==> config.mk <==
export PLATFORM = ihp-sg13g2
export DESIGN_NAME = multi_seq_detector
export DESIGN_NICKNAME = d
export VERILOG_FILES = /design/src/rtl/multi_seq_detector.sv
export SDC_FILE = /design/constraint.sdc
export NUM_CORES = 1
export LEC_CHECK = 0
export ABC_AREA = 1
export BUFFER_PORTS_ARGS = -buffer_cell sg13g2_buf_2
export CAP_MARGIN = 10
export CORE_AREA = 30 30 93 96
export DETAILED_ROUTE_END_ITERATION = 10
export DIE_AREA = 0 0 123 126
export PLACE_DENSITY_LB_ADDON = 0.25
export SLEW_MARGIN = 20
export SYNTH_ARGS = -nofsm -noshare
export SYNTH_HDL_FRONTEND = slang
export SYNTH_SLANG_ARGS = --single-unit
==> constraint.sdc <==
create_clock -name clk -period 1.06 [get_ports clk]
set_clock_uncertainty 0.1 [all_clocks]
set_input_delay 0.159 -clock clk [delete_from_list [all_inputs] [get_ports clk]]
set_output_delay 0.159 -clock clk [all_outputs]
set_load 0.02 [all_outputs]
==> src/rtl/multi_seq_detector.sv <==
`default_nettype none
// ============================================================================
// Module   : multi_seq_detector
// Purpose  : Moore-type serial pattern detector. Compares the last PAT_LEN
//            accepted bits of a valid-qualified serial stream against NUM_PAT
//            programmable patterns. Overlapping or non-overlapping detection
//            can be selected at runtime. A saturating counter tracks hits.
// Ports    : clk        - rising-edge clock
//            reset      - synchronous, active-high reset
//            in_valid   - bit_in is accepted on an edge when high
//            bit_in     - serial data bit
//            overlap_en - 1 = overlapping, 0 = restart after each match
//            cnt_clear  - synchronous clear of hit_count (wins over a hit)
//            match_vec  - registered per-pattern completion flags
//            detect     - registered OR of match_vec
//            hit_count  - saturating count of detect pulses
// Revision : 1.0 - initial release
// ============================================================================
module multi_seq_detector #(
  parameter int                           PAT_LEN  = 3,
  parameter int                           NUM_PAT  = 2,
  parameter logic [NUM_PAT*PAT_LEN-1:0]   PATTERNS = {3'b110, 3'b101},
  parameter int                           CNT_W    = 8
) (
  input  logic               clk,
  input  logic               reset,
  input  logic               in_valid,
  input  logic               bit_in,
  input  logic               overlap_en,
  input  logic               cnt_clear,
  output logic [NUM_PAT-1:0] match_vec,
  output logic               detect,
  output logic [CNT_W-1:0]   hit_count
);

  localparam int             FW     = $clog2(PAT_LEN + 1);
  localparam logic [FW-1:0]  C_FULL = FW'(PAT_LEN);

  // Only the newest PAT_LEN-1 bits are kept: the oldest bit of the compare
  // window would be shifted out on the same edge that it is compared, so it
  // never needs to be stored.
  logic [PAT_LEN-2:0] r_hist;
  logic [FW-1:0]      r_fill;
  logic [NUM_PAT-1:0] r_match;
  logic               r_detect;
  logic [CNT_W-1:0]   r_cnt;

  logic [PAT_LEN-1:0] w_nh;
  logic [FW-1:0]      w_nf;
  logic               w_full;
  logic [NUM_PAT-1:0] w_m;
  logic               w_any;

  assign w_nh   = {r_hist, bit_in};
  assign w_nf   = (r_fill == C_FULL) ? r_fill : r_fill + 1'b1;
  // The fill gate keeps reset zeros in the history from aliasing a pattern.
  assign w_full = (w_nf == C_FULL);

  generate
    for (genvar gi = 0; gi < NUM_PAT; gi++) begin : g_pat
      assign w_m[gi] = w_full && (w_nh == PATTERNS[gi*PAT_LEN +: PAT_LEN]);
    end
  endgenerate

  assign w_any = |w_m;

  always_ff @(posedge clk) begin
    if (reset) begin
      r_hist   <= '0;
      r_fill   <= '0;
      r_match  <= '0;
      r_detect <= 1'b0;
    end else if (in_valid) begin
      r_match  <= w_m;
      r_detect <= w_any;
      if (w_any && !overlap_en) begin
        // Non-overlapping: the next match needs PAT_LEN fresh bits.
        r_hist <= '0;
        r_fill <= '0;
      end else begin
        r_hist <= w_nh[PAT_LEN-2:0];
        r_fill <= w_nf;
      end
    end else begin
      r_match  <= '0;
      r_detect <= 1'b0;
    end
  end

  always_ff @(posedge clk) begin
    if (reset) begin
      r_cnt <= '0;
    end else if (cnt_clear) begin
      r_cnt <= '0;
    end else if (in_valid && w_any && (r_cnt != {CNT_W{1'b1}})) begin
      r_cnt <= r_cnt + 1'b1;
    end
  end

  assign match_vec = r_match;
  assign detect    = r_detect;
  assign hit_count = r_cnt;

endmodule
`default_nettype wire

Yosys cells after proc, flatten, opt, wreduce, memory -nomap -nowiden

Cells that the tools add are included.

Register bits after elaboration: 15
Bits in latches: 0
Memory bits (writable): 0
Bits in read-only memories: 0
Input bits: 6
Output and inout port bits: 11
Word-level logic and storage cells: 25
Memories kept: 0

Add/subtract/negate cells: 2
Multiply operators: 0
Divide/modulo/power cells: 0
$lt $le $gt $ge: 0
Equal/unequal tests: 5
Shift-type cells: 0
Mux-type cells: 3
Bitwise logic cells: 1
Reduce and logical (&&, ||, !) cells: 9

Operators with widths:

| kind                                         | number |
|---|---|
| adder 8 x 1 -> 8 bit, second input constant  | 1 |
| inequality test 8 bit, second input constant | 1 |
| == test 3 bit, second input constant         | 2 |
| 2-to-1 mux 2 bit                             | 3 |
| OR reduction 2 bit                           | 3 |
| logical AND 1 bit                            | 5 |
| == test 2 bit, second input constant         | 2 |
| adder 2 x 1 -> 2 bit, second input constant  | 1 |
| logical NOT 1 bit                            | 1 |
| inverter 1 bit                               | 1 |

Logic depth before layout (Yosys ltp)

Gate-level depths: netlist (run 1).

Depth after elaboration: 7
Gate-level depth with buffers: 9

Least setup slack after synthesis (run 1)

Ideal clock, no wire load.

Path kind: reg-to-reg
Start point: register r_cnt[0], in the netlist hit_count[0]
End point: register r_cnt[4], in the netlist hit_count[4]
Library setup time: 0.125 ns
Arrival: 0.881 ns
Setup slack: -0.046 ns
Cell stages (with the launch flop): 7
Path buffers: 0
Cell sequence: dfrbpq_1 nand2_2 nor3_2 nand4_1 nand2_2 nand2_1 a21oi_1

Longest elaborated chain between the ends: 2
Elaborated cells between the ends (all ways): 3

Ends and longest elaborated chain:

| element                                                      | RTL line | source |
|---|---|---|
| from (decl)                                                  | 46       | `logic [CNT_W-1:0] r_cnt;` |
| from (signal assigned)                                       | 96       | `r_cnt <= r_cnt + 1'b1;` |
| branches (longest 2 deep; another with adder 8 x 1 -> 8 bit) | n/a      |  |

Parallel ways; which one is timed is not known.
A chain may end at the register's enable or synchronous reset.

Worst setup path in the final report (run 1)

Start point: register r_cnt[1], in the netlist hit_count[1]
End point: register r_cnt[4], in the netlist hit_count[4]

Same word-level chain as after synthesis.

==> results of run 1 <==
[state kept, by name, summed over array words and instances (netlist names)]
register	cells
r_fill	2
hit_count	8
detect	1
r_hist	2
match_vec	2
[power breakdown]
part           internal [mW]  total, mW  switching (mW)
Combinational         0.0158     0.0419          0.0261
Clock                  0.106      0.236           0.130
Sequential             0.776      0.781         0.00495
[worst reg2reg max path: stages (launching register included)]
cell and delay, ps:
dfrbpq_2 200, nand2_2 60, nor3_2 160, nand4_1 170
nand2_2 110, nand2_1 80, a21oi_2 60
[layer usage]
layer,routed length (µm),global-route usage [%],vias to the layer above
Metal1,-,-,374
Metal5,0,0,-
Metal2,1530,5.98,245
Metal4,31,0,0
Metal3,950,3.40,7
[cell usage in the layout, fill, tap and decap left out]
master / synthesis / layout
a21oi_1: 8 / 6
a21oi_2: 0 / 2
a221oi_1: 2 / 2
buf_1: 0 / 11
buf_2: 0 / 22
dfrbpq_1: 15 / 11
dfrbpq_2: 0 / 4
dlygate4sd3_1: 0 / 1
inv_1: 11 / 12
inv_4: 0 / 1
nand2_1: 19 / 15
nand2_2: 2 / 6
nand2b_1: 1 / 1
nand3_1: 5 / 5
nand4_1: 1 / 1
nor2_1: 8 / 6
nor2_2: 0 / 2
nor2b_1: 2 / 2
nor3_1: 4 / 4
nor3_2: 1 / 1
o21ai_1: 3 / 3
tiehi: 1 / 15
xnor2_1: 2 / 2
xor2_1: 1 / 1
[through the flow]
| step | util (%) | power (mW) |
|---|---|---|
| 2_1_floorplan | - | 0.813 |
| 3_5_place_dp | 40.7 | 0.829 |
| 6_report | 44.4 | 1.06 |
| 3_3_place_gp | 40.7 | 0.828 |
| 5_1_grt | 44.4 | 1.10 |
| 4_1_cts | 43.1 | 1.07 |
[layout make-up]
type / count / share of cell area (%)
Sequential cell: 15 / 41.6
Multi-Input combinational cell: 59 / 31.4
Timing Repair Buffer: 28 / 13.6
Tie cell: 15 / 6.11
Inverter: 12 / 3.97
Clock buffer: 6 / 2.95
Clock inverter: 1 / 0.305
[worst max-delay path by stage]
stage	from	endpoint	slack, ps	cells after the start
final	hit_count[1]$_SDFFE_PP0P_	hit_count[4]$_SDFFE_PP0P_	-3	6
after global routing	hit_count[0]$_SDFFE_PP0P_	hit_count[4]$_SDFFE_PP0P_	-90	6
after CTS	r_hist[0]$_SDFFE_PP0P_	hit_count[1]$_SDFFE_PP0P_	10	9
after detailed placement	bit_in	hit_count[1]$_SDFFE_PP0P_	-20	10
after global placement	bit_in	hit_count[1]$_SDFFE_PP0P_	-10	10
after floorplan	hit_count[0]$_SDFFE_PP0P_	hit_count[4]$_SDFFE_PP0P_	-30	6
[what timing repair did]
action	CTS	global route
pin swaps	2	6
gates resized for setup	1	9
cloned	0	0
setup buffers	2	3
hold buffers	1	0
setup endpoints to repair	1	12
hold endpoints to repair	1	0
[kinds of logic after synthesis]
kind of cell | Yosys count | share of synthesized area, %
AO/OA/AOI/OAI | 13 | 9.65
XOR/XNOR | 3 | 3.26
buffers and inverters | 12 | 5.03
flip-flops | 15 | 55.0
other | 1 | 0.543
AND/OR/NAND/NOR | 43 | 26.5
==> impl_metrics.env, run 1 <==
export IMPL_path_cells="nand2_2 > nor3_2 > nand4_1 > nand2_2 > nand2_1 > a21oi_2"
export IMPL_slew_headroom_pct=92.5
export IMPL_design_die_area_um2=15500
export IMPL_grt_max_degree=8
export IMPL_avgRoutedWirePerCell_um=18.5
export IMPL_status="complete, but fails checks"
export IMPL_dr_pass1_iters=3
export IMPL_cts_tree="done"
export IMPL_cp_required_ps=1020
export IMPL_finalSetupViolCount=1
export IMPL_timing_hold_ws_ps=50.0
export IMPL_p_per_area_nw_per_um2=595
export IMPL_first_global_vias=652
export IMPL_yosysTopAreaCell="dfrbpq_1"
export IMPL_place_area_um2=1630
export IMPL_clk_path_buf_depth=2
export IMPL_grt_pass1_wl_um=3720
export IMPL_crit_buf_inv=0
export IMPL_ys_warn_count=1
export IMPL_num_nets_final=142
export IMPL_routed_wl_um=2510
export IMPL_start_util_pct=33.3
export IMPL_cp_end_kind="flop"
export IMPL_synth_common_cells="19 x nand2_1, 15 x dfrbpq_1, 11 x inv_1, 8 x a21oi_1, 8 x nor2_1"
export IMPL_ys_top_cells_by_area="dfrbpq_1 55%, nand2_1 10%, a21oi_1 5.4%, inv_1 4.5%, nor2_1 4.3%"
export IMPL_antenna_found_initial=0
export IMPL_period_needed_ps=1060
export IMPL_io_pins=17
export IMPL_layout_drive_gt1_share_pct=27.9
export IMPL_r2r_end="hit_count[4]$_SDFFE_PP0P_"
export IMPL_fin_setup_tns_ps=-2.87
export IMPL_synth_distinct_cells=18
export IMPL_criticalPathCategory="reg -> reg"
export IMPL_clkTransAtPathRegs_ps=40
export IMPL_core_area_um2=4010
export IMPL_worstPathArrival_ps=1020
export IMPL_reg2reg_from="hit_count[1]$_SDFFE_PP0P_"
export IMPL_min_to="match_vec[0]$_SDFF_PP0_"
export IMPL_dp_cells=123
export IMPL_rows=17
export IMPL_setup_ws_ps=-2.87
export IMPL_clk_latency_ps=190
export IMPL_rrSetupSlack_ps=-3
export IMPL_drv_fanout=0
export IMPL_hp_class="in -> reg"
export IMPL_htree_levels=2
export IMPL_postSynthCellCount=87
export IMPL_ant_nets=0
export IMPL_hold_path_startpoint="bit_in"
export IMPL_root_buffer="buf_2"
export IMPL_antenna_cells=0
export IMPL_dp_hpwl_um=1920
export IMPL_crit_slowest_cell="dfrbpq_2"
export IMPL_grt_overflow_total=0
export IMPL_gp_congestion=0.483
export IMPL_power_leakage_nw=140
export IMPL_worst_pin_slew_ps=189
export IMPL_min_path_cells=3
export IMPL_die_width_um=123
export IMPL_ff2ff_path_depth=6
export IMPL_clock_sinks=15
export IMPL_postLayoutCellArea_um2=1780
export IMPL_fmax_ghz=0.941
export IMPL_multi_input_area_um2=559
export IMPL_dp_slack_ps=-21.8
export IMPL_synth_ff_type="dfrbpq_1"
export IMPL_nWellTaps=0
export IMPL_irDropWorstVdd_mv=4.94
export IMPL_area_delta_synth_final_pct=33.4
export IMPL_fillers=274
export IMPL_syn_area_um2=1340
export IMPL_io_buffers=16
export IMPL_synth_most_common_cell="nand2_1"
export IMPL_maxCapViolations=0
export IMPL_critPathMaxStageDelay_ps=200
export IMPL_drtIter0Drc=22
export IMPL_regArea_um2=742
export IMPL_rsz0062_at_grt="true"
export IMPL_synth_top_area_share_pct=55.0
export IMPL_cpMostUsedCell="nand2_2"
export IMPL_synth_ff_latch_count=15
export IMPL_dieHeight_um=126
export IMPL_crit_family="simple AND/OR/NAND/NOR gates"
export IMPL_critical_path_startpoint_type="flop"
export IMPL_vias=626
export IMPL_post_route_period_util_pct=100
export IMPL_viasPerCell=4.60
export IMPL_cts_buffers_inserted=5
export IMPL_report_final_slew_viol_count=0
export IMPL_hold_viol_final=0
export IMPL_syn_area_per_cell_um2=15.3
export IMPL_worstPathMaxFanout=6
export IMPL_drc=0
export IMPL_fin_cells=136
export IMPL_violations="negative setup slack"
export IMPL_grt_usage_pct=2.26
export IMPL_ys_seq_area_share_pct=55.0
(Power assumes the default switching activity.)
==> inputs of run 2 (changes only) <==
==> constraint.sdc (replaced) <==
create_clock -name clk -period 1.19 [get_ports clk]
set_clock_uncertainty 0.1 [all_clocks]
set_input_delay 0.1785 -clock clk [delete_from_list [all_inputs] [get_ports clk]]
set_output_delay 0.1785 -clock clk [all_outputs]
set_load 0.02 [all_outputs]
==> impl_metrics.env, run 2 (synthesis results as in run 1) <==
export IMPL_seqPwrFrac_pct=74.8
export IMPL_clk_latency_ps=190
export IMPL_hold_viol_final=0
export IMPL_cp_end_kind="flop"
export IMPL_postLayoutCellArea_um2=1650
export IMPL_core_area_um2=4010
export IMPL_hp_class="in -> reg"
export IMPL_viasPerCell=4.86
export IMPL_largest_register_ffs=8
export IMPL_dp_hpwl_um=1820
export IMPL_cts_tree="done"
export IMPL_status="finished clean"
export IMPL_avgRoutedWirePerCell_um=18.1
export IMPL_rsz0062_at_grt="false"
export IMPL_criticalPathCategory="reg -> reg"
export IMPL_area_delta_synth_final_pct=23.4
export IMPL_maxCapViolations=0
export IMPL_grt_max_degree=8
export IMPL_antenna_cells=0
export IMPL_post_route_period_util_pct=91.1
export IMPL_clkTransAtPathRegs_ps=50
export IMPL_grt_pass1_wl_um=3510
export IMPL_rows=17
export IMPL_io_buffers=16
export IMPL_dr_pass1_iters=4
export IMPL_io_pins=17
export IMPL_vias=607
export IMPL_report_final_slew_viol_count=0
export IMPL_gp_congestion=0.483
export IMPL_wl_metal2_um=1330
export IMPL_first_global_vias=588
export IMPL_hold_buffers=0
export IMPL_combPwrFrac_pct=3.4
export IMPL_r2r_end="hit_count[1]$_SDFFE_PP0P_"
export IMPL_p_per_area_nw_per_um2=564
export IMPL_irDropWorstVdd_mv=4.32
export IMPL_ff2ff_path_depth=9
export IMPL_nWellTaps=0
export IMPL_num_nets_final=132
export IMPL_pwr_share_clk_pct=21.8
export IMPL_rrSetupSlack_ps=110
export IMPL_worstPathArrival_ps=1050
export IMPL_layout_drive_gt1_share_pct=20.0
export IMPL_clock_sinks=15
export IMPL_htree_levels=2
export IMPL_slew_headroom_pct=92.9
export IMPL_min_to="r_fill[1]$_SDFFE_PP0P_"
export IMPL_place_area_um2=1600
export IMPL_fmax_ghz=0.922
export IMPL_antenna_found_initial=0
export IMPL_fin_setup_tns_ps=0
export IMPL_finalSetupViolCount=0
export IMPL_root_buffer="buf_2"
export IMPL_critical_path_startpoint_type="flop"
export IMPL_cp_required_ps=1160
export IMPL_power_switching_fraction_pct=15.2
export IMPL_layout_commonest_cell="buf_2"
export IMPL_fin_cells=125
export IMPL_die_width_um=123
export IMPL_cts_resized=0
export IMPL_worstPathMaxFanout=7
export IMPL_cts_buffers_inserted=5
export IMPL_reg2reg_from="r_hist[0]$_SDFFE_PP0P_"
export IMPL_power_leakage_nw=151
export IMPL_final_cell_mix="21 x buf_2, 19 x nand2_1, 15 x dfrbpq_1, 15 x tiehi, 12 x inv_1"
export IMPL_design_die_area_um2=15500
export IMPL_grt_usage_pct=2.21
export IMPL_dieHeight_um=126
export IMPL_drtIter0Drc=15
export IMPL_dp_cells=119
export IMPL_route_metal4_wl_um=21
export IMPL_ant_nets=0
export IMPL_post_cts_setup_buffers=0
export IMPL_power_switching_uw=141
export IMPL_worst_pin_slew_ps=179
export IMPL_fillers=258
export IMPL_cellInternalPower_uw=788
export IMPL_period_needed_ps=1080
export IMPL_wl_metal3_um=911
export IMPL_clk_path_buf_depth=2
export IMPL_min_path_cells=2
export IMPL_drv_fanout=0
export IMPL_hold_path_startpoint="reset"
export IMPL_drc=0
export IMPL_start_util_pct=33.3
export IMPL_grt_overflow_total=0
export IMPL_routed_wl_um=2260
-- run 2: layout make-up --
cell class / instances / area, µm² / area share, %
repair buffers: 18 / 160 / 9.69
clock inverters: 1 / 5.44 / 0.330
clock buffers: 5 / 45.4 / 2.75
flip-flops and latches: 15 / 735 / 44.6
inverters: 12 / 67.1 / 4.07
tie cells: 15 / 109 / 6.61
multi-input cells: 59 / 526 / 31.9
-- run 2: power by group through the flow --
stage	Combinational [mW]	Sequential, mW	Clock, mW
6_report	0.0319	0.695	0.202
5_1_grt	0.0365	0.694	0.232
4_1_cts	0.0318	0.695	0.212
3_5_place_dp	0.0317	0.705	0
3_3_place_gp	0.0310	0.705	0
2_1_floorplan	0.0195	0.704	0
-- run 2: per-layer routing --
layer / share of wire, % / GRT usage [%]
Metal2: 59 / 5.89
Metal3: 40 / 3.29
Metal4: 0.93 / 0
Metal5: 0 / 0
-- run 2: how the worst max path moves through the flow --
stage	from	slack (ps)	endpoint
3_3_place_gp	bit_in	50	hit_count[1]$_SDFFE_PP0P_
4_1_cts	r_hist[0]$_SDFFE_PP0P_	80	hit_count[1]$_SDFFE_PP0P_
5_1_grt	r_hist[0]$_SDFFE_PP0P_	2	hit_count[1]$_SDFFE_PP0P_
2_1_floorplan	hit_count[0]$_SDFFE_PP0P_	80	hit_count[4]$_SDFFE_PP0P_
6_report	r_hist[0]$_SDFFE_PP0P_	110	hit_count[1]$_SDFFE_PP0P_
3_5_place_dp	bit_in	50	hit_count[1]$_SDFFE_PP0P_
-- run 2: through the flow --
| stage | util (%) | worst slack (ps) | total power, mW | hold slack, ps |
|---|---|---|---|---|
| 6_report | 41.1 | 105 | 0.929 | 29.1 |
| 4_1_cts | 41.1 | 83.1 | 0.938 | 23.5 |
| 3_5_place_dp | 39.8 | 50.4 | 0.737 | 206 |
| 3_3_place_gp | 39.8 | 52.9 | 0.736 | 199 |
| 2_1_floorplan | - | 84.3 | 0.724 | 137 |
| 5_1_grt | 41.1 | 1.62 | 0.963 | 8.47 |
-- run 2: critical path: stages, from the launching register on --
cell      delay [ps]
dfrbpq_1         200
inv_1             60
nand2_1           70
a21oi_1          100
nand2_1           90
inv_2             90
nand2_2          110
nand2_1           50
nand2_1           50
nor2_1            50
==> inputs of run 3 (changes only) <==
==> constraint.sdc (replaced) <==
create_clock -name clk -period 1.21 [get_ports clk]
set_clock_uncertainty 0.1 [all_clocks]
set_input_delay 0.1815 -clock clk [delete_from_list [all_inputs] [get_ports clk]]
set_output_delay 0.1815 -clock clk [all_outputs]
set_load 0.02 [all_outputs]
==> impl_metrics.env, run 3 (synthesis results as in run 1) <==
export IMPL_drv_fanout=0
export IMPL_drtIter0Drc=42
export IMPL_grt_max_degree=8
export IMPL_gp_congestion=0.483
export IMPL_dp_hpwl_um=1880
export IMPL_rsz0062_at_grt="false"
export IMPL_crit_buf_inv=1
export IMPL_critPathMaxStageDelay_ps=220
export IMPL_grt_usage_pct=2.34
export IMPL_start_util_pct=33.3
export IMPL_fin_setup_tns_ps=0
export IMPL_antenna_cells=0
export IMPL_io_buffers=16
export IMPL_cellInternalPower_uw=775
export IMPL_hold_path_startpoint="reset"
export IMPL_worstPathArrival_ps=1050
export IMPL_path_cells="inv_1 > nor3_2 > nand2_1 > nor2_1 > nand2_1 > nand2b_1 > nand2_1 > nor2_1"
export IMPL_clkTransAtPathRegs_ps=50
export IMPL_vias=606
export IMPL_reg2reg_from="hit_count[2]$_SDFFE_PP0P_"
export IMPL_period_needed_ps=1080
export IMPL_criticalPathCategory="reg -> reg"
export IMPL_crit_slowest_cell="dfrbpq_1"
export IMPL_timing_hold_ws_ps=34.6
export IMPL_area_delta_synth_final_pct=23.5
export IMPL_fin_cells=125
export IMPL_critical_path_startpoint_type="flop"
export IMPL_drc=0
export IMPL_power_switching_fraction_pct=14.9
export IMPL_maxCapViolations=0
export IMPL_hold_viol_final=0
export IMPL_seqPwrFrac_pct=75.1
export IMPL_cp_required_ps=1180
export IMPL_cts_tree="done"
export IMPL_p_per_area_nw_per_um2=552
export IMPL_final_cell_mix="21 x buf_2, 19 x nand2_1, 15 x tiehi"
export IMPL_clk_path_buf_depth=2
export IMPL_cts_buffers_inserted=5
export IMPL_cp_end_kind="flop"
export IMPL_worst_pin_slew_ps=163
export IMPL_rows=17
export IMPL_root_buffer="buf_2"
export IMPL_first_global_vias=661
export IMPL_grt_overflow_total=0
export IMPL_viasPerCell=4.85
export IMPL_cp_startpoint="hit_count[2]$_SDFFE_PP0P_"
export IMPL_crit_family="simple AND/OR/NAND/NOR gates"
export IMPL_num_nets_final=132
export IMPL_power_leakage_nw=149
export IMPL_post_route_period_util_pct=89.5
export IMPL_clock_sinks=15
export IMPL_hp_class="in -> reg"
export IMPL_dr_pass1_iters=3
export IMPL_combPwrFrac_pct=3.4
export IMPL_antenna_found_initial=0
export IMPL_core_area_um2=4010
export IMPL_ant_nets=0
export IMPL_cts_resized=0
export IMPL_htree_levels=2
export IMPL_grt_pass1_wl_um=3810
export IMPL_irDropWorstVdd_mv=1.92
export IMPL_dp_slack_ps=110
export IMPL_die_width_um=123
export IMPL_post_cts_setup_buffers=0
export IMPL_dp_cells=119
export IMPL_report_final_slew_viol_count=0
export IMPL_design_die_area_um2=15500
export IMPL_hold_buffers=0
export IMPL_finalSetupViolCount=0
export IMPL_worstPathMaxFanout=4
export IMPL_clk_latency_ps=180
export IMPL_layout_drive_gt1_share_pct=20.8
export IMPL_status="finished clean"
export IMPL_layout_commonest_cell="buf_2"
export IMPL_io_pins=17
export IMPL_slew_headroom_pct=93.5
export IMPL_largest_register_ffs=8
export IMPL_pwr_share_clk_pct=21.5
export IMPL_fmax_ghz=0.924
export IMPL_dieHeight_um=126
export IMPL_cpMostUsedCell="nand2_1"
export IMPL_power_switching_uw=136
export IMPL_routed_wl_um=2320
export IMPL_setup_ws_ps=127
export IMPL_nWellTaps=0
export IMPL_avgRoutedWirePerCell_um=18.6
==> run 3: worst register-to-register path, delay by kind of cell (launching register included) <==
| family | cells | stage delay (ps) |
|---|---|---|
| AND/OR/NAND/NOR | 7 | 560 |
| buffers and inverters | 1 | 70 |
| flip-flops | 1 | 220 |
==> run 3: per-layer routing <==
layer	part of all wire [%]	GRT usage (%)	vias up	wire length [µm]
Metal1	-	-	356	-
Metal5	0	0	-	0
Metal2	62	6.57	248	1430
Metal3	38	3.22	2	885
Metal4	0.22	0	0	5
==> run 3: worst paths after layout <==
kind | endpoint | slack [ps] | cells after the start
setup / recovery | hit_count[6]$_SDFFE_PP0P_ | 130 | 8
hold / removal | r_fill[1]$_SDFFE_PP0P_ | 30 | 2
setup reg to reg | hit_count[6]$_SDFFE_PP0P_ | 130 | 8
hold reg to reg | r_fill[1]$_SDFFE_PP0P_ | 210 | 2
==> run 3: power groups by stage <==
stage               Combinational, mW  Clock [mW]  Sequential (mW)
CTS                            0.0309       0.208            0.683
detailed placement             0.0309           0            0.693
floorplan                      0.0192           0            0.693
finish                         0.0312       0.196            0.684
global route                   0.0369       0.225            0.684
global placement               0.0306           0            0.693
==> run 3: layout make-up <==
type	count	area (µm²)
clock inverters	1	5.44
clock buffers	5	45.4
repair buffers	18	160
tie cells	15	109
flip-flops and latches	15	737
fillers	271	2360
inverters	12	67.1
multi-input cells	59	526
==> run 3: metrics by stage <==
stage                     power (mW)  util [%]  area [µm²]
after global routing           0.946      41.1        1650
final                          0.911      41.1        1650
after detailed placement       0.724      39.8        1600
after global placement         0.724      39.8        1600
after floorplan                0.712         -        1440
after CTS                      0.922      41.1        1650
